Note: the PDK is modified. The flow below ran on IHP SG13G2 with a modified .lib file, in which the cells' delays, pin capacitances and power were randomly rescaled. The results are therefore not those of the original IHP SG13G2. The other PDK files (.lef, .gds, wire RC) are unchanged.

===== config.mk =====
export PLATFORM = ihp-sg13g2
export DESIGN_NAME = uart_tx_buffered
export DESIGN_NICKNAME = d
export VERILOG_FILES = /design/src/rtl/uart_pkg.sv /design/src/rtl/sync_fifo.sv /design/src/rtl/uart_tx_buffered.sv
export SDC_FILE = /design/constraint.sdc
export NUM_CORES = 1
export LEC_CHECK = 0
export ABC_AREA = 1
export CAP_MARGIN = 20
export CORE_UTILIZATION = 45
export DETAILED_ROUTE_END_ITERATION = 10
export DONT_BUFFER_PORTS = 1
export GPL_ROUTABILITY_DRIVEN = 0
export HOLD_SLACK_MARGIN = 0.15
export LIB_FILES = /design/modified/sg13g2_stdcell_typ_1p20V_25C.lib
export SYNTH_ARGS = -nofsm -noshare
export SYNTH_HDL_FRONTEND = slang
export SYNTH_HIERARCHICAL = 1
export SYNTH_SLANG_ARGS = --single-unit
export TNS_END_PERCENT = 1

===== constraint.sdc =====
create_clock -name Clock -period 4.1 [get_ports Clock]
set_input_delay 0.82 -clock Clock [delete_from_list [all_inputs] [get_ports Clock]]
set_output_delay 0.82 -clock Clock [all_outputs]
set_load 0.05 [all_outputs]

===== src/rtl/uart_pkg.sv =====
// Shared UART definitions for the transmit path and the receive wrapper.
package uart_pkg;

    localparam int unsigned UART_DATA_BITS  = 8;
    localparam logic        UART_IDLE_LEVEL = 1'b1;
    localparam int unsigned UART_BAUD_DIV   = 868;

    typedef enum logic [1:0] {
        StIdle,
        StStart,
        StData,
        StStop
    } tx_state_t;

endpackage


===== src/rtl/sync_fifo.sv =====
// Single-clock FIFO with first-word-fall-through read data.
module sync_fifo #(
    parameter int unsigned Width = 8,
    parameter int unsigned AddrW = 4
) (
    input  logic             clk_i,
    input  logic             rst_i,
    input  logic             push_i,
    input  logic             pop_i,
    input  logic [Width-1:0] din_i,
    output logic [Width-1:0] dout_o,
    output logic             full_o,
    output logic             empty_o
);

    localparam int unsigned Depth = 2 ** AddrW;

    logic [Width-1:0] mem_q [Depth];
    logic [AddrW-1:0] wptr_q, rptr_q;
    logic [AddrW:0]   count_q;
    logic             do_push, do_pop;

    assign full_o  = (count_q == (AddrW + 1)'(Depth));
    assign empty_o = (count_q == '0);
    assign do_push = push_i & ~full_o;
    assign do_pop  = pop_i & ~empty_o;
    assign dout_o  = mem_q[rptr_q];

    always_ff @(posedge clk_i or posedge rst_i) begin
        if (rst_i) begin
            wptr_q  <= '0;
            rptr_q  <= '0;
            count_q <= '0;
        end else begin
            if (do_push) wptr_q <= wptr_q + 1'b1;
            if (do_pop)  rptr_q <= rptr_q + 1'b1;
            case ({do_push, do_pop})
                2'b10:   count_q <= count_q + 1'b1;
                2'b01:   count_q <= count_q - 1'b1;
                default: count_q <= count_q;
            endcase
        end
    end

    // Storage needs no reset; the pointers define what is valid.
    always_ff @(posedge clk_i) begin
        if (do_push) mem_q[wptr_q] <= din_i;
    end

endmodule


===== src/rtl/uart_tx_buffered.sv =====
// Buffered 8N1 UART transmitter: byte FIFO feeding a fixed-divisor serialiser.
module uart_tx_buffered
    import uart_pkg::*;
#(
    parameter int unsigned BAUD_DIV = UART_BAUD_DIV,
    parameter int unsigned FIFO_AW  = 4
) (
    input  logic       Clock,
    input  logic       Reset,
    input  logic [7:0] WriteData,
    input  logic       WriteStrobe,
    input  logic       ClearOverflow,
    output logic       SDO,
    output logic       Busy,
    output logic       FifoFull,
    output logic       FifoEmpty,
    output logic       Overflow
);

    localparam logic [15:0] CntLoad = 16'(BAUD_DIV - 1);
    localparam logic [2:0]  LastBit = 3'(UART_DATA_BITS - 1);

    tx_state_t                 state_q, state_d;
    logic [15:0]               cnt_q, cnt_d;
    logic [2:0]                idx_q, idx_d;
    logic [UART_DATA_BITS-1:0] shift_q, shift_d;
    logic                      sdo_q, sdo_d;
    logic                      ovf_q, ovf_d;
    logic                      pop;
    logic [7:0]                fifo_dout;
    logic                      bit_end;

    sync_fifo #(
        .Width (8),
        .AddrW (FIFO_AW)
    ) u_fifo (
        .clk_i   (Clock),
        .rst_i   (Reset),
        .push_i  (WriteStrobe),
        .pop_i   (pop),
        .din_i   (WriteData),
        .dout_o  (fifo_dout),
        .full_o  (FifoFull),
        .empty_o (FifoEmpty)
    );

    always_ff @(posedge Clock or posedge Reset) begin
        if (Reset) begin
            state_q <= StIdle;
            cnt_q   <= '0;
            idx_q   <= '0;
            shift_q <= '0;
            sdo_q   <= UART_IDLE_LEVEL;
            ovf_q   <= 1'b0;
        end else begin
            state_q <= state_d;
            cnt_q   <= cnt_d;
            idx_q   <= idx_d;
            shift_q <= shift_d;
            sdo_q   <= sdo_d;
            ovf_q   <= ovf_d;
        end
    end

    assign bit_end = (cnt_q == '0);

    always_comb begin
        state_d = state_q;
        cnt_d   = cnt_q;
        idx_d   = idx_q;
        shift_d = shift_q;
        pop     = 1'b0;
        case (state_q)
            StIdle: begin
                if (!FifoEmpty) begin
                    pop     = 1'b1;
                    shift_d = fifo_dout;
                    cnt_d   = CntLoad;
                    state_d = StStart;
                end
            end
            StStart: begin
                if (bit_end) begin
                    cnt_d   = CntLoad;
                    idx_d   = '0;
                    state_d = StData;
                end else begin
                    cnt_d = cnt_q - 1'b1;
                end
            end
            StData: begin
                if (bit_end) begin
                    cnt_d   = CntLoad;
                    shift_d = shift_q >> 1;
                    idx_d   = idx_q + 1'b1;
                    if (idx_q == LastBit) state_d = StStop;
                end else begin
                    cnt_d = cnt_q - 1'b1;
                end
            end
            StStop: begin
                if (bit_end) begin
                    // Chain straight into the next start bit when data is waiting.
                    if (!FifoEmpty) begin
                        pop     = 1'b1;
                        shift_d = fifo_dout;
                        cnt_d   = CntLoad;
                        state_d = StStart;
                    end else begin
                        state_d = StIdle;
                    end
                end else begin
                    cnt_d = cnt_q - 1'b1;
                end
            end
            default: state_d = StIdle;
        endcase
    end

    always_comb begin
        sdo_d = UART_IDLE_LEVEL;
        case (state_d)
            StStart: sdo_d = ~UART_IDLE_LEVEL;
            StData:  sdo_d = shift_d[0];
            default: sdo_d = UART_IDLE_LEVEL;
        endcase
        // A dropped write outranks a coincident clear.
        ovf_d = ovf_q;
        if (ClearOverflow)            ovf_d = 1'b0;
        if (WriteStrobe && FifoFull)  ovf_d = 1'b1;
    end

    assign SDO      = sdo_q;
    assign Overflow = ovf_q;
    assign Busy     = (state_q != StIdle) | ~FifoEmpty;

endmodule

===== ihp-sg13g2_excerpts/config.mk =====
# From ihp-sg13g2/config.mk (excerpt)
# The design's config.mk overrides what is set with ?=.
export DONT_USE_CELLS += \
sg13g2_lgcp_1 \
sg13g2_sighold \
sg13g2_slgcp_1 \
sg13g2_dfrbp_2
export CORE_MARGIN ?= 17.5
export PLACE_DENSITY ?= 0.65
export MIN_ROUTING_LAYER    ?= Metal2
export MAX_ROUTING_LAYER    ?= Metal5

===== ihp-sg13g2_excerpts/tech.lef =====
# From ihp-sg13g2/lef/sg13g2_tech.lef (excerpt)
LAYER Metal1
  TYPE ROUTING ;
  DIRECTION HORIZONTAL ;
  PITCH 0.42 ;
  WIDTH 0.16 ;
END Metal1
LAYER Metal2
  TYPE ROUTING ;
  DIRECTION VERTICAL ;
  PITCH 0.48 ;
  WIDTH 0.20 ;
END Metal2
LAYER Metal3
  TYPE ROUTING ;
  DIRECTION HORIZONTAL ;
  PITCH 0.42 ;
  WIDTH 0.20 ;
END Metal3
LAYER Metal4
  TYPE ROUTING ;
  DIRECTION VERTICAL ;
  PITCH 0.48 ;
  WIDTH 0.20 ;
END Metal4
LAYER Metal5
  TYPE ROUTING ;
  DIRECTION HORIZONTAL ;
  PITCH 0.42 ;
  WIDTH 0.20 ;
END Metal5
# From ihp-sg13g2/lef/sg13g2_stdcell.lef (excerpt)
SITE CoreSite
  CLASS CORE ;
  SIZE 0.48 BY 3.78 ;
END CoreSite

===== ihp-sg13g2_excerpts/setRC.tcl =====
# From ihp-sg13g2/setRC.tcl (excerpt)
# kohm/um and pF/um, for estimates until the routed wires are extracted.
set_layer_rc -layer Metal2 -resistance 2.53519E-03 -capacitance 1.69121E-04
set_layer_rc -layer Metal3 -resistance 1.54329E-03 -capacitance 1.82832E-04
set_layer_rc -layer Metal4 -resistance 6.31424E-04 -capacitance 1.66454E-04
set_layer_rc -layer Metal5 -resistance 6.84051E-04 -capacitance 8.57431E-05
set_wire_rc -signal -resistance 2.07259E-03 -capacitance 1.73072E-04
set_wire_rc -clock -resistance 2.48603E-03 -capacitance 1.44812E-04

===== ihp-sg13g2_excerpts/modified/cells.lib =====
/* Modified .lib (not the original IHP SG13G2 values) */
/* Excerpt of the modified library that the flow read. Cells: for some kinds of gate, the type with
   the most total area after synthesis of the first run. Some cells of the worst setup path after
   layout of the first run are included. Delay tables are given for some arcs of that path, cut to
   the rows and columns near its slews and loads. Further tables are examples, with their first few
   index points only. Everything else is left out. */
/* /design/modified/sg13g2_stdcell_typ_1p20V_25C.lib (modified) */
library (sg13g2_stdcell_typ_1p20V_25C) {
  delay_model : table_lookup;
  capacitive_load_unit (1,pf);
  leakage_power_unit : "1pW";
  time_unit : "1ns";
  voltage_unit : "1V";
  nom_voltage : 1.2;
  power_lut_template (POWER_7x7ds1) {
    variable_1 : input_transition_time;
    variable_2 : total_output_net_capacitance;
  }
  lu_table_template (TIMING_DELAY_7x7ds1) {
    variable_1 : input_net_transition;
    variable_2 : total_output_net_capacitance;
  }
  power_lut_template (passive_POWER_7x1ds1) {
    variable_1 : input_transition_time;
  }
  cell (sg13g2_a21oi_1) {
    area : 9.072;
    cell_leakage_power : 165.992;
    pin (Y) {
      direction : "output";
      function : "!((A1*A2)+B1)";
      timing () {
        related_pin : "A1";
        timing_sense : negative_unate;
        timing_type : combinational;
        cell_rise (TIMING_DELAY_7x7ds1) {
          index_1 ("0.0186, 0.0966, 0.174");
          index_2 ("0.001, 0.0234");
          values ( \
            "0.032368, 0.123305", \
            "0.050127, 0.145702", \
            "0.0598483, 0.164532" \
          );
        }
      }
      internal_power () {
        related_pin : "B1";
        rise_power (POWER_7x7ds1) {
          index_1 ("0.0186, 0.0966, 0.174");
          index_2 ("0.001, 0.0234");
          values ( \
            "0.0014772, 0.00177194", \
            "0.00143805, 0.00160801", \
            "0.00153949, 0.00155758" \
          );
        }
      }
    }
    pin (A1) {
      direction : "input";
      capacitance : 0.0030742;
    }
    pin (A2) {
      direction : "input";
      capacitance : 0.00311048;
    }
    pin (B1) {
      direction : "input";
      capacitance : 0.00293586;
    }
  }
  cell (sg13g2_buf_8) {
    area : 23.5872;
    cell_leakage_power : 637.275;
    pin (X) {
      direction : "output";
      function : "A";
      timing () {
        related_pin : "A";
        timing_sense : positive_unate;
        timing_type : combinational;
        cell_rise (TIMING_DELAY_7x7ds1) {
          index_1 ("0.0186, 0.0966, 0.174");
          index_2 ("0.001, 0.1872, 0.312");
          values ( \
            "0.0558704, 0.128711, 0.172578", \
            "0.0936785, 0.167695, 0.211413", \
            "0.118276, 0.194256, 0.23788" \
          );
        }
      }
    }
    pin (A) {
      direction : "input";
      capacitance : 0.00839446;
    }
  }
  cell (sg13g2_dfrbpq_1) {
    area : 48.9888;
    cell_leakage_power : 408.413;
    pin (Q) {
      direction : "output";
      function : "IQ";
      timing () {
        related_pin : "CLK";
        timing_sense : non_unate;
        timing_type : rising_edge;
        cell_fall (TIMING_DELAY_7x7ds1) {
          index_1 ("0.0186, 0.0966");
          index_2 ("0.0234, 0.039, 0.0648");
          values ( \
            "0.169386, 0.197422, 0.243696", \
            "0.199951, 0.228098, 0.274348" \
          );
        }
      }
    }
    pin (CLK) {
      direction : "input";
      capacitance : 0.00285277;
      internal_power () {
        rise_power (passive_POWER_7x1ds1) {
          index_1 ("0.0186, 0.0966");
          values ( \
            "0.00883744, 0.0085284" \
          );
        }
      }
    }
    pin (D) {
      direction : "input";
      capacitance : 0.00146221;
    }
    pin (RESET_B) {
      direction : "input";
      capacitance : 0.00523926;
    }
    ff (IQ,IQN) {
      clear : "RESET_B'";
      clocked_on : "CLK";
      next_state : "D";
    }
  }
  cell (sg13g2_inv_1) {
    area : 5.4432;
    cell_leakage_power : 79.384;
    pin (Y) {
      direction : "output";
      function : "!(A)";
      timing () {
        related_pin : "A";
        timing_sense : negative_unate;
        timing_type : combinational;
        cell_fall (TIMING_DELAY_7x7ds1) {
          index_1 ("0.0186, 0.0966, 0.174, 0.3294, 0.6408, 1.263");
          index_2 ("0.001, 0.0234, 0.039, 0.0648");
          values ( \
            "0.0157082, 0.0569971, 0.0842203, 0.129186", \
            "0.0313505, 0.0931015, 0.122831, 0.168791", \
            "0.0398214, 0.119997, 0.154976, 0.205288", \
            "0.0505348, 0.160244, 0.205367, 0.266427", \
            "0.0652274, 0.219693, 0.280832, 0.361562", \
            "0.0844668, 0.302123, 0.389579, 0.500605" \
          );
        }
      }
    }
    pin (A) {
      direction : "input";
      capacitance : 0.0026954;
    }
  }
  cell (sg13g2_nand3_1) {
    area : 9.072;
    cell_leakage_power : 72.3634;
    pin (Y) {
      direction : "output";
      function : "!(A*B*C)";
      timing () {
        related_pin : "A";
        timing_sense : negative_unate;
        timing_type : combinational;
        cell_rise (TIMING_DELAY_7x7ds1) {
          index_1 ("0.0186, 0.0966, 0.174");
          index_2 ("0.001, 0.0234, 0.039");
          values ( \
            "0.0284366, 0.0992198, 0.147215", \
            "0.0547166, 0.146928, 0.196467", \
            "0.0677572, 0.184841, 0.240087" \
          );
        }
      }
    }
    pin (A) {
      direction : "input";
      capacitance : 0.00282217;
    }
    pin (B) {
      direction : "input";
      capacitance : 0.0029493;
    }
    pin (C) {
      direction : "input";
      capacitance : 0.00291959;
    }
  }
  cell (sg13g2_nor2_1) {
    area : 7.2576;
    cell_leakage_power : 94.5328;
    pin (Y) {
      direction : "output";
      function : "!(A+B)";
      timing () {
        related_pin : "A";
        timing_sense : negative_unate;
        timing_type : combinational;
        cell_rise (TIMING_DELAY_7x7ds1) {
          index_1 ("0.0186, 0.0966, 0.174");
          index_2 ("0.0234, 0.039, 0.0648");
          values ( \
            "0.172917, 0.262696, 0.410879", \
            "0.20404, 0.294121, 0.442904", \
            "0.231196, 0.322426, 0.471306" \
          );
        }
      }
      timing () {
        related_pin : "B";
        timing_sense : negative_unate;
        timing_type : combinational;
        cell_rise (TIMING_DELAY_7x7ds1) {
          index_1 ("0.0186, 0.0966, 0.174");
          index_2 ("0.0648, 0.108, 0.18");
          values ( \
            "0.406183, 0.654438, 1.06774", \
            "0.442158, 0.690831, 1.10461", \
            "0.476635, 0.725244, 1.14" \
          );
        }
      }
      internal_power () {
        related_pin : "B";
        rise_power (POWER_7x7ds1) {
          index_1 ("0.0186, 0.0966, 0.174");
          index_2 ("0.001, 0.0234, 0.039");
          values ( \
            "0.00148145, 0.00175854, 0.0017602", \
            "0.00142613, 0.00159055, 0.00161411", \
            "0.00152832, 0.00157588, 0.00158851" \
          );
        }
      }
    }
    pin (A) {
      direction : "input";
      capacitance : 0.00380085;
    }
    pin (B) {
      direction : "input";
      capacitance : 0.00364882;
    }
  }
  cell (sg13g2_nor2_2) {
    area : 10.8864;
    pin (Y) {
      direction : "output";
      function : "!(A+B)";
      timing () {
        related_pin : "A";
        timing_sense : negative_unate;
        timing_type : combinational;
        cell_rise (TIMING_DELAY_7x7ds1) {
          index_1 ("0.0186, 0.0966");
          index_2 ("0.001, 0.0234, 0.039");
          values ( \
            "0.0393946, 0.106203, 0.15156", \
            "0.0627281, 0.136898, 0.183051" \
          );
        }
      }
    }
    pin (A) {
      direction : "input";
      capacitance : 0.00725415;
    }
    pin (B) {
      direction : "input";
      capacitance : 0.0070054;
    }
  }
  cell (sg13g2_o21ai_1) {
    area : 9.072;
    cell_leakage_power : 159.566;
    pin (Y) {
      direction : "output";
      function : "!((A1+A2)*B1)";
      timing () {
        related_pin : "A1";
        timing_sense : negative_unate;
        timing_type : combinational;
        cell_rise (TIMING_DELAY_7x7ds1) {
          index_1 ("0.0186, 0.0966, 0.174");
          index_2 ("0.001, 0.0234");
          values ( \
            "0.0588205, 0.196792", \
            "0.0839065, 0.225308", \
            "0.100218, 0.249713" \
          );
        }
      }
    }
    pin (A1) {
      direction : "input";
      capacitance : 0.00424815;
    }
    pin (A2) {
      direction : "input";
      capacitance : 0.00420916;
    }
    pin (B1) {
      direction : "input";
      capacitance : 0.00404413;
    }
  }
  cell (sg13g2_or2_2) {
    area : 10.8864;
    cell_leakage_power : 240.41;
    pin (X) {
      direction : "output";
      function : "(A+B)";
      timing () {
        related_pin : "B";
        timing_sense : positive_unate;
        timing_type : combinational;
        cell_fall (TIMING_DELAY_7x7ds1) {
          index_1 ("0.0186, 0.0966");
          index_2 ("0.001, 0.0468, 0.078");
          values ( \
            "0.084528, 0.142659, 0.170432", \
            "0.109934, 0.168246, 0.196248" \
          );
        }
      }
    }
    pin (A) {
      direction : "input";
      capacitance : 0.00287363;
    }
    pin (B) {
      direction : "input";
      capacitance : 0.00267185;
    }
  }
  cell (sg13g2_tiehi) {
    area : 7.2576;
    cell_leakage_power : 45.2916;
    pin (L_HI) {
      direction : "output";
      function : "1";
    }
  }
  cell (sg13g2_xnor2_1) {
    area : 14.5152;
    cell_leakage_power : 188.924;
    pin (Y) {
      direction : "output";
      function : "!(A^B)";
      timing () {
        related_pin : "A";
        timing_sense : non_unate;
        timing_type : combinational;
        cell_rise (TIMING_DELAY_7x7ds1) {
          index_1 ("0.0186, 0.0966");
          index_2 ("0.001, 0.0234, 0.039");
          values ( \
            "0.0397092, 0.136083, 0.201733", \
            "0.0598146, 0.159566, 0.225482" \
          );
        }
      }
    }
    pin (A) {
      direction : "input";
      capacitance : 0.00685858;
    }
    pin (B) {
      direction : "input";
      capacitance : 0.00620774;
    }
  }
}

The following results are with the modified .lib, not the original.
# The excerpt's cells in the synthesized netlist of the first run

Cells by type:

| cell                          | number | area (um^2) |
|---|---|---|
| dfrbpq_1                      | 172    | 8,426.1 |
| a21oi_1                       | 181    | 1,642.0 |
| nor2_1                        | 145    | 1,052.4 |
| nand3_1                       | 52     | 471.7 |
| inv_1                         | 85     | 462.7 |
| buf_8                         | 17     | 401.0 |
| xnor2_1                       | 23     | 333.8 |
| nor2_2                        | 16     | 174.2 |
| o21ai_1                       | 18     | 163.3 |
| or2_2                         | 2      | 21.8 |
| tiehi                         | 1      | 7.3 |
| types not in the excerpt (16) | 226    | 2,148.7 |
| all cells                     | 938    | 15,305.0 |

# Worst setup path after layout of the first run, arc by arc

Loads are pin plus wire capacitance. Wire resistance can move a delay away from a plain table lookup.

Path kind: register to output
Launch clock arrival: 0.3674 ns

Arcs:

| cell     | timing arc | transitions  | input wire delay (ns) | input slew (ns) | fanout | load capacitance (pF) | cell delay (ns) | output arrival (ns) |
|---|---|---|---|---|---|---|---|---|
| dfrbpq_1 | CLK -> Q   | rise -> fall | 0.0000                | 0.0273          | 5      | 0.0272                | 0.1794          | 0.5468 |
| or2_2    | B -> X     | fall -> fall | 0.0004                | 0.0721          | 1      | 0.0080                | 0.1108          | 0.6580 |
| nor2_2   | A -> Y     | fall -> rise | 0.0000                | 0.0297          | 3      | 0.0193                | 0.0981          | 0.7562 |
| inv_1    | A -> Y     | rise -> fall | 0.0001                | 0.0953          | 2      | 0.0084                | 0.0513          | 0.8075 |
| nor2_1   | B -> Y     | fall -> rise | 0.0001                | 0.0355          | 7      | 0.0889                | 0.5517          | 1.3593 |
| inv_1    | A -> Y     | rise -> fall | 0.0010                | 0.7306          | 2      | 0.0105                | 0.1376          | 1.4979 |
| nor2_1   | A -> Y     | fall -> rise | 0.0000                | 0.1130          | 5      | 0.0253                | 0.2206          | 1.7186 |
| inv_1    | A -> Y     | rise -> fall | 0.0003                | 0.2236          | 2      | 0.0617                | 0.2177          | 1.9366 |

Arrival: 1.9375 ns
Required time: 3.2800 ns
Setup slack: 1.3425 ns

The following results are with the modified .lib, not the original.
==> summary.txt, run 1 <==
Timing
  • Clk_skew: 0.00982 ns
  • Max Fclk: 363 MHz
  • Max_slew headroom: 70.9%
  • Count of final setup violators: 0
  • Min cycle time layout: 2.76 ns
  • Final period util: 67.3%
  • Pins over their fanout limit: 1
  • RSZ-0062 raised after global routing: no
  • Worst slew pin tran: 0.731 ns
  • Final WS setup: 1.34 ns
  • Final hold violations: 0
  • Setup TNS Final: 0 ns
  • Max Transition Viols Final: 0

Placed design
  • IO buf count: 0
  • Post-DP HPWL: 19600 um
  • DP Worst Slack: 1.41 ns
  • Dpl cell area: 16200 um^2

Die
  • Core ar.: 33400 um^2
  • Starting density of the core: 45.9%
  • Ports: 17
  • Die height: 219 um
  • Site row count: 48
  • Tap cells: 0
  • Die ar.: 48100 um^2
  • Die W: 219 um

Critical path
  • Critical Path RT: 3.28 ns
  • CP Data Arrival Time: 1.94 ns
  • CP Capture Type: output pin
  • Critical path class: reg -> out
  • Startpoint type of the worst setup path: register
  • Critical Path Fanout Max: 7

Status
  • Status: complete, but fails checks
  • Failing checks: fanout limit

Power and ir drop
  • Net switching power: 1360 uW
  • Pint: 4130 uW
  • Clk pwr share: 31.7%
  • Seq pwr share: 52.1%
  • Combinational share of power: 16.1%
  • Leak: 0.872 uW
  • Pwr Density: 309 nW/um^2
  • Max IR drop VDD: 5.92 mV
  • Tot Pwr: 5500 uW
  • Switching Fraction: 24.8%

Layout
  • Most frequent cells in the layout: a21oi_1, dfrbpq_1, nor2_1, tiehi, inv_1
  • Area grow syn2layout: 16.1%
  • Post-route cell area: 17800 um^2
  • Commonest non-fill, non-tap cell in the layout: a21oi_1
  • Nets: 1164
  • Ant. Diodes: 0
  • Ratio of cells with drive above 1 in the final layout: 8.78%
  • Final core utilization: 53.3%

CTS
  • Cell chosen for the clock root: buf_8
  • CTS Buffer Depth: 3
  • CTS tree: done
  • Latest clock arrival within the worst-skew pair: 0.37 ns
  • Hold Buf Count CTS: 0
  • Clock sink count: 172
  • Postcts setup bufs: 0
  • CTS resizes: 0
  • Worst-path clk slew: 0.03 ns
  • H-tree depth: 5
  • TritonCTS buffer count: 49

Yosys
  • Largest family of logic cells by synthesized area: simple AND/OR/NAND/NOR gates
  • Simple-Gate Fraction of Synth Area: 19.1%
  • Post-Syn Instances: 938
  • Ys flop type: dfrbpq_1
  • Mux share of post-synthesis cell area: 0%
  • Synthesized area: 15300 um^2
  • Netlist cell types: 27
  • Avg Inst Size Synth: 16.3 um^2
  • Seq/Total Area, Yosys: 55.1%
  • Compound-Gate Fraction of Synth Area: 15.8%
  • Synth warn: 4
  • Post-synthesis xor/xnor area fraction: 2.56%
  • Yosys reg bits: 172

Run
  • Max-cap violations: 0

Detailed routing
  • Drt first-iter violations: 249
  • DRC violations left: 0
  • DRT Pass-1 Iters: 4
  • Routed via count: 6606
  • Final ANT Viol Nets: 0
  • DRT Wirelength: 26500 um
  • Routed vias/inst: 5.69
  • Routed WL per cell: 22.8 um

Global route
  • First-pass GRT wire length: 43200 um
  • Vias in the first global route: 6727
  • Gr ovfl total: 0
  • Largest net degree at the start of global routing: 17
  • Total Routing Usage GR: 7.65%
  • Initial antenna violation count: 0

Hold path
  • HP Class: reg -> reg
## final timing paths
path                       slack (ns)         startpoint                end  cells after the start
hold reg to reg                  0.22           idx_q[1]           idx_q[1]                      2
setup reg to reg                 1.35           cnt_q[0]  u_fifo/count_q[4]                     20
setup / recovery                 1.34  u_fifo/count_q[3]               Busy                      7
max in group asynchronous        2.98              Reset         shift_q[3]                      3
hold / removal                   0.22           idx_q[1]           idx_q[1]                      2
min in group asynchronous        0.64              Reset           Overflow                      1
## power by group through the flow
stage | combinational, uW | sequential, uW | clock [uW]
after detailed placement | 878 | 2880 | 0
after global routing | 1020 | 2920 | 1840
after floorplan | 732 | 2800 | 0
final | 887 | 2860 | 1740
after global placement | 849 | 2870 | 0
after CTS | 889 | 2870 | 1760
## layout make-up
cell class,instances,area [um^2]
flip-flops and latches,172,8430
multi-input cells,627,5740
repair buffers,84,610
inverters,90,499
fillers,1898,15600
clock inverters,12,65.3
clock buffers,49,1500
tie cells,128,929
## stage by stage
stage / std cells / hold slack (ns)
2_1_floorplan: 1065 / 0.199
3_3_place_gp: 1101 / 0.209
3_5_place_dp: 1101 / 0.211
4_1_cts: 1162 / 0.217
5_1_grt: 1162 / 0.242
6_report: 1162 / 0.215
## layer usage
layer / routed length (um) / share of wire, % / GRT usage, %
Metal4: 637 / 2.4 / 0.137
Metal5: 34 / 0.13 / 0
Metal3: 11600 / 44 / 12.1
Metal2: 14300 / 54 / 19.1
## synth_stat cells, types with 8 or more instances
cell      number  area share, %
a21oi_2       10           0.95
buf_1         29            1.4
a21oi_1      181             11
nand2b_1      48            2.8
nand3_1       52            3.1
inv_1         85            3.0
nor2_2        16            1.1
buf_8         17            2.6
nand2_1       48            2.3
xnor2_1       23            2.2
o21ai_1       18            1.1
nor3_1        11           0.65
a22oi_1       35            2.5
nor2b_1        8           0.47
nor2b_2       11           0.91
nor2_1       145            6.9
dfrbpq_1     172             55
## registers in the layout, indices dropped and copies added (netlist names)
| register | flops |
|---|---|
| u_fifo/mem_q | 128 |
| state_q | 2 |
| u_fifo/rptr_q | 4 |
| shift_q | 8 |
| SDO | 1 |
| u_fifo/wptr_q | 4 |
| cnt_q | 16 |
| idx_q | 3 |
| Overflow | 1 |
| u_fifo/count_q | 5 |
## logic make-up (layout without fill, tap and decap cells)
group                     after synthesis  count (layout)
AOI/OAI and AO/OA                     250             250
xor gates and xnor gates               27              27
buffers and inverters                 138             235
DFF                                   172             172
other                                   1             128
and+or+nand+nor                       350             350
## critical path, stage by stage, from the launching register on
cell and delay [ns]:
dfrbpq_1 0.18, or2_2 0.11, nor2_2 0.10, inv_1 0.05, nor2_1 0.55, inv_1 0.14, nor2_1 0.22, inv_1 0.22
(Power assumes the default switching activity.)
==> inputs of run 2 (changes only) <==
==> constraint.sdc (replaced) <==
create_clock -name Clock -period 2.21 [get_ports Clock]
set_input_delay 0.442 -clock Clock [delete_from_list [all_inputs] [get_ports Clock]]
set_output_delay 0.442 -clock Clock [all_outputs]
set_load 0.05 [all_outputs]
The following results are with the modified .lib, not the original.
==> run 2 against run 1 <==
Against the previous run:
- the run still ends with fanout limit unresolved
- sequential share of layout area is 0.81 points lower
- die area stayed put
- via count is 2.4% higher
- register-to-register slack worse by 1.1 ns
- clock-buffer cell count stayed put
- clock power is 86% higher
- clock skew is 0.012 ns higher
- power is 86% higher
- worst setup slack worse by 1.1 ns
- largest cell class unchanged
- largest power group unchanged
==> summary.txt, run 2 (synthesis results as in run 1) <==
Placed design
  • Post-DP HPWL: 20100 um (+2.7%)
  • Dpl cell area: 16300 um^2 (+0.58%)
  • IO buf count: 0 (unchanged)
  • Placed cells: 1113 (+1.1%)
  • DP Worst Slack: -0.0601 ns (-1.47 ns)

Timing
  • Max_slew headroom: 80.3% (+9.4 points)
  • Pins over their fanout limit: 1 (unchanged)
  • Min cycle time layout: 2.01 ns
  • Worst slew pin tran: 0.495 ns (-0.236 ns)
  • Final period util: 90.8%
  • Hold Slack: 0.205 ns (-0.0107 ns)
  • Max Fclk: 498 MHz
  • Count of final setup violators: 0 (unchanged)
  • Max Transition Viols Final: 0 (unchanged)
  • Final hold violations: 0 (unchanged)
  • Final WS setup: 0.204 ns (-1.14 ns)
  • Clk_skew: 0.0218 ns (+0.0120 ns)
  • RSZ-0062 raised after global routing: yes

Global route
  • Vias in the first global route: 6926 (+3.0%)
  • Largest net degree at the start of global routing: 17 (unchanged)
  • Gr ovfl total: 0 (unchanged)
  • Initial antenna violation count: 0 (unchanged)
  • First-pass GRT wire length: 44000 um (+2.0%)
  • Total Routing Usage GR: 7.82% (+0.17 points)

Layout
  • Post-route cell area: 18100 um^2 (+1.8%)
  • Most frequent cells in the layout: a21oi_1, dfrbpq_1, nor2_1, tiehi, buf_1
  • Fillers: 1875 (-1.2%)
  • Final core utilization: 54.2% (+0.94 points)
  • Area of the multi-input gates: 5750 um^2 (+0.19%)
  • Largest Register: u_fifo/mem_q
  • Biggest registers after layout: u_fifo/mem_q (128), cnt_q (16), shift_q (8)
  • Ant. Diodes: 0 (unchanged)
  • Non-Filler Instances: 1192 (+2.6%)
  • Storage cell area: 8430 um^2 (about the same)
  • Ratio of cells with drive above 1 in the final layout: 9.23% (+0.45 points)
  • Max reg flops: 128 (unchanged)
  • Area grow syn2layout: 18.1%
  • Commonest non-fill, non-tap cell in the layout: a21oi_1
  • Nets: 1194 (+2.6%)

Die
  • Core ar.: 33400 um^2 (unchanged)
  • Ports: 17 (unchanged)
  • Site row count: 48 (unchanged)
  • Tap cells: 0 (unchanged)
  • Die W: 219 um (unchanged)
  • Die height: 219 um (unchanged)
  • Starting density of the core: 45.9% (unchanged)
  • Die ar.: 48100 um^2 (unchanged)

Detailed routing
  • Routed WL per cell: 23.0 um (+0.94%)
  • DRT Pass-1 Iters: 4 (unchanged)
  • Routed vias/inst: 5.68 (-0.16%)
  • Final ANT Viol Nets: 0 (unchanged)
  • DRT Wirelength: 27500 um (+3.5%)
  • Drt first-iter violations: 280 (+12%)
  • Routed via count: 6766 (+2.4%)
  • DRC violations left: 0 (unchanged)

Status
  • Status: complete, but fails checks
  • Failing checks: fanout limit

Critical path
  • CP max stage delay: 0.17 ns (-0.38 ns)
  • Critical Path RT: 2.48 ns (-0.80 ns)
  • Critical path's top delay family: simple AND/OR/NAND/NOR gates
  • Critical Path Fanout Max: 6 (-1)
  • Crit-path cells: nor2_2, nand3_1, nor3_2, nand3_1, nor3_2, nand3_1, nor3_2, nand3_1, a21oi_2, nand2_2, inv_2, inv_1, a21oi_2, inv_1, nor2_2, inv_1, nor3_1, nand2_1, a21oi_1, xnor2_1
  • Slowest-stage cell, CP: dfrbpq_2
  • CP Capture Type: register
  • Top cell by count, worst path: nand3_1
  • Bufs and invs on worst path: 4 (+1)
  • Startpoint type of the worst setup path: register
  • Critical path class: reg -> reg
  • CP Data Arrival Time: 2.28 ns (+0.34 ns)

Hold path
  • HP Class: in -> reg

CTS
  • Cell chosen for the clock root: buf_8
  • CTS tree: done
  • H-tree depth: 5 (unchanged)
  • CTS Buffer Depth: 3 (unchanged)
  • TritonCTS buffer count: 49 (unchanged)
  • Worst-path clk slew: 0.03 ns (about the same)
  • Clock sink count: 172 (unchanged)
  • Latest clock arrival within the worst-skew pair: 0.38 ns (about the same)

Power and ir drop
  • Pwr Density: 565 nW/um^2 (+83%)
  • Max IR drop VDD: 11.0 mV (+87%)
  • Leak: 0.862 uW (-1.1%)

Run
  • Max-cap violations: 0 (unchanged)
[run 2: cell count changes in the layout (fill, tap and decap cells not counted), sizes merged]
| cell | previous run | this run |
|---|---|---|
| buf | 133 | 155 |
| dlygate4sd3 | 0 | 8 |
[run 2: stage by stage]
step | power, uW | TNS [ns]
after floorplan | 6560 | -0.754
after global placement | 6900 | 0
after detailed placement | 6980 | -0.128
after CTS | 10200 | 0
after global routing | 10800 | -0.00736
final | 10200 | 0
[run 2: layer usage]
layer,wire length [um],global-route usage (%),vias up
Metal5,14,0,-
Metal4,337,0,2
Metal3,12200,12.7,86
Metal2,14900,19.2,3075
Metal1,-,-,3603
[run 2: area by class of cell]
class,count,area share [%]
sequential,172,46.6
timing repair buffer,114,5.03
tie,128,5.14
multi-input combinational,627,31.8
clock buffer,49,8.32
inverter,90,2.76
clock inverter,12,0.361
[run 2: worst paths after layout]
check	startpoint	end	slack (ns)	cells past startpoint
max in group asynchronous	Reset	idx_q[1]	1.52	3
setup reg to reg	cnt_q[0]	u_fifo/count_q[4]	0.20	20
min in group asynchronous	Reset	u_fifo/count_q[2]	0.26	1
hold reg to reg	idx_q[1]	idx_q[1]	0.21	2
hold / removal	WriteData[4]	u_fifo/mem_q[7][4]	0.20	2
setup / recovery	cnt_q[0]	u_fifo/count_q[4]	0.20	20
[run 2: repair_timing]
item                       4_1_cts  5_1_grt
resized for setup                1        2
setup endpoints to repair        3        7
setup buffers                    7        3
gates cloned                     0        0
hold endpoints to repair         2       15
hold buffers                     2        6
pin swaps                        7        7
[run 2: report_power, final]
| group | internal, uW | switching [uW] | total, uW |
|---|---|---|---|
| clock | 2200 | 1040 | 3240 |
| sequential | 4800 | 520 | 5320 |
| combinational | 675 | 992 | 1670 |
==> inputs of run 3 (changes only) <==
--- a/config.mk
+++ b/config.mk
@@ -7,7 +7,10 @@
 export LEC_CHECK = 0
 export ABC_AREA = 1
 export CAP_MARGIN = 20
+export CORE_ASPECT_RATIO = 1.4
 export CORE_UTILIZATION = 45
+export CTS_BUF_LIST = sg13g2_buf_16
+export CTS_CLUSTER_SIZE = 5
 export DETAILED_ROUTE_END_ITERATION = 10
 export DONT_BUFFER_PORTS = 1
 export GPL_ROUTABILITY_DRIVEN = 0
The following results are with the modified .lib, not the original.
==> run 3 against run 2 <==
Against the previous run:
- maximum frequency down 3.1%
- worst setup slack got worse by 0.064 ns
- clock skew down 0.017 ns
- utilization up 1.9 points
- power grew 13%
- final cell count rose by 0.92%
- clock-buffer cell count did not move
- the run still ends with fanout limit unresolved
- non-clock buffer count increased by 11
- critical path type unchanged
==> summary.txt, run 3 (synthesis results as in run 1) <==
Status
  • Status: complete, but fails checks
  • Failing checks: fanout limit

Timing
  • Max Transition Viols Final: 0 (unchanged)
  • RSZ-0062 raised after global routing: yes
  • Hold Slack: 0.218 ns (+0.0136 ns)
  • Clk_skew: 0.00514 ns (-0.0166 ns)
  • Count of final setup violators: 0 (unchanged)
  • Max Fclk: 483 MHz (-3.1%)
  • Min cycle time layout: 2.07 ns (+0.0638 ns)
  • Worst slew pin tran: 0.489 ns (-0.00600 ns)
  • Final period util: 93.7% (+2.9 points)
  • Final hold violations: 0 (unchanged)
  • Pins over their fanout limit: 1 (unchanged)
  • Max_slew headroom: 80.5% (+0.24 points)

Die
  • Site row count: 57 (+19%)
  • Core ar.: 33500 um^2 (+0.46%)
  • Tap cells: 0 (unchanged)
  • Die ar.: 48300 um^2 (+0.38%)
  • Die height: 253 um (+15%)
  • Ports: 17 (unchanged)
  • Die W: 191 um (-13%)
  • Starting density of the core: 45.7% (-0.21 points)

Global route
  • First-pass GRT wire length: 46500 um (+5.6%)
  • GRT Metal3 Usage: 11.1% (-1.7 points)
  • GR peak layer: Metal2
  • Initial antenna violation count: 0 (unchanged)
  • Global Route Metal4 Usage: 0.262% (+0.26 points)
  • Vias in the first global route: 6860 (-0.95%)
  • Metal2 usage: 23.4% (+4.2 points)
  • Total Routing Usage GR: 8.37% (+0.55 points)
  • Largest net degree at the start of global routing: 17 (unchanged)
  • Gr ovfl total: 0 (unchanged)

Detailed routing
  • WL Metal2: 17200 um (+15%)
  • Routed vias/inst: 5.90 (+4.0%)
  • Metal4 routed WL: 1620 um (+380%)
  • Final ANT Viol Nets: 0 (unchanged)
  • DRC violations left: 0 (unchanged)
  • Routed via count: 7102 (+5.0%)
  • DRT Pass-1 Iters: 5 (+1)
  • Drt first-iter violations: 403 (+44%)
  • DRT Wirelength: 29900 um (+9.0%)
  • Routed WL per cell: 24.9 um (+8.0%)
  • Metal3 wire len: 11100 um (-8.8%)

Power and ir drop
  • Max IR drop VDD: 8.84 mV (-20%)
  • Pwr Density: 612 nW/um^2 (+8.3%)
  • Leak: 0.856 uW (-0.72%)
  • Tot Pwr: 11500 uW (+13%)

Hold path
  • Worst hold path endpoint: idx_q[1]
  • HP Class: reg -> reg
  • WHS Path Cells: 2 (unchanged)
  • Origin of the worst min-delay path: idx_q[1]

Critical path
  • Critical path class: reg -> reg
  • Crit path from: cnt_q[1]
  • CP Data Arrival Time: 2.26 ns (-0.02 ns)
  • Reg2reg start: cnt_q[1]
  • Startpoint type of the worst setup path: register
  • Register-to-Register Path Depth: 20 (unchanged)
  • CP Capture Type: register
  • Critical Path RT: 2.40 ns (-0.08 ns)
  • Register-to-register setup slack: 0.14 ns (-0.06 ns)
  • Critical R2R Capture: u_fifo/count_q[4]
  • Critical Path Fanout Max: 4 (-2)

Layout
  • Final core utilization: 56.2% (+1.9 points)
  • Post-route cell area: 18800 um^2 (+4.1%)
  • Ratio of cells with drive above 1 in the final layout: 9.39% (+0.16 points)
  • Biggest registers after layout: u_fifo/mem_q (128), cnt_q (16), shift_q (8)
  • Area grow syn2layout: 22.9%
  • Max reg flops: 128 (unchanged)
  • Most frequent cells in the layout: a21oi_1, dfrbpq_1, nor2_1, tiehi, buf_1
  • Largest Register: u_fifo/mem_q
  • Non-Filler Instances: 1203 (+0.92%)
  • Commonest non-fill, non-tap cell in the layout: a21oi_1
  • Ant. Diodes: 0 (unchanged)
  • Nets: 1205 (+0.92%)

CTS
  • Cell chosen for the clock root: buf_16
  • H-tree depth: 5 (unchanged)
  • CTS Buffer Depth: 3 (unchanged)
  • Worst-path clk slew: 0.02 ns (about the same)
  • Latest clock arrival within the worst-skew pair: 0.28 ns (-0.10 ns)
  • TritonCTS buffer count: 49 (unchanged)
  • CTS tree: done
  • Clock sink count: 172 (unchanged)

Placed design
  • IO buf count: 0 (unchanged)
  • Dpl cell area: 16300 um^2 (about the same)
  • Placed cells: 1113 (unchanged)
  • Post-DP HPWL: 21900 um (+8.9%)

Run
  • Max-cap violations: 0 (unchanged)
-- run 3: cell type report --
type	count	area (um^2)
Fill cell	1824	14700
Sequential cell	172	8430
Multi-Input combinational cell	627	5750
Clock buffer	49	2220
Tie cell	128	929
Timing Repair Buffer	125	916
Inverter	90	501
Clock inverter	12	65.3
-- run 3: power breakdown --
part / switching (uW) / internal (uW)
clock network: 1210 / 3280
logic: 1010 / 676
registers: 533 / 4810
total: 2760 / 8770
-- run 3: what timing repair did --
item                                   4_1_cts  5_1_grt
hold buffers                                 0        0
setup buffers                               34        3
endpoints found under the hold margin        0        0
pin swaps                                    5       10
setup endpoints to repair                    3       25
resized for setup                            2        6
-- run 3: worst max-delay path by stage --
| stage | to | depth (start not counted) |
|---|---|---|
| after floorplan | u_fifo/count_q[4] | 21 |
| after global placement | u_fifo/count_q[4] | 20 |
| after detailed placement | u_fifo/count_q[2] | 21 |
| after CTS | cnt_q[4] | 32 |
| after global routing | u_fifo/count_q[4] | 20 |
| final | u_fifo/count_q[4] | 20 |
-- run 3: critical path, stage by stage, from the launching register on --
cell and delay [ns]:
dfrbpq_2 0.16, nor2_2 0.07, nand3_1 0.14, nor3_2 0.11, nand3_1 0.15, nor3_2 0.11, nand3_1 0.16, nor3_2 0.12
nand3_1 0.14, a21oi_2 0.07, nand2_2 0.08, inv_2 0.03, inv_1 0.03, a21oi_2 0.06, inv_1 0.06, nor2_2 0.10
inv_2 0.05, nor3_1 0.09, nand2_1 0.08, a21oi_1 0.08, xnor2_1 0.07
-- run 3: stage by stage --
step | setup slack [ns] | setup TNS [ns]
finish | 0.140 | 0
global route | -0.0530 | -0.205
detailed placement | -0.0327 | -0.0505
floorplan | -0.226 | -0.754
CTS | 0.00800 | 0
global placement | 0.0756 | 0
-- run 3: per-layer routing --
| layer | vias up | share of wire (%) |
|---|---|---|
| Metal4 | 2 | 5.4 |
| Metal5 | - | 0.050 |
| Metal2 | 3245 | 57 |
| Metal1 | 3630 | - |
| Metal3 | 225 | 37 |
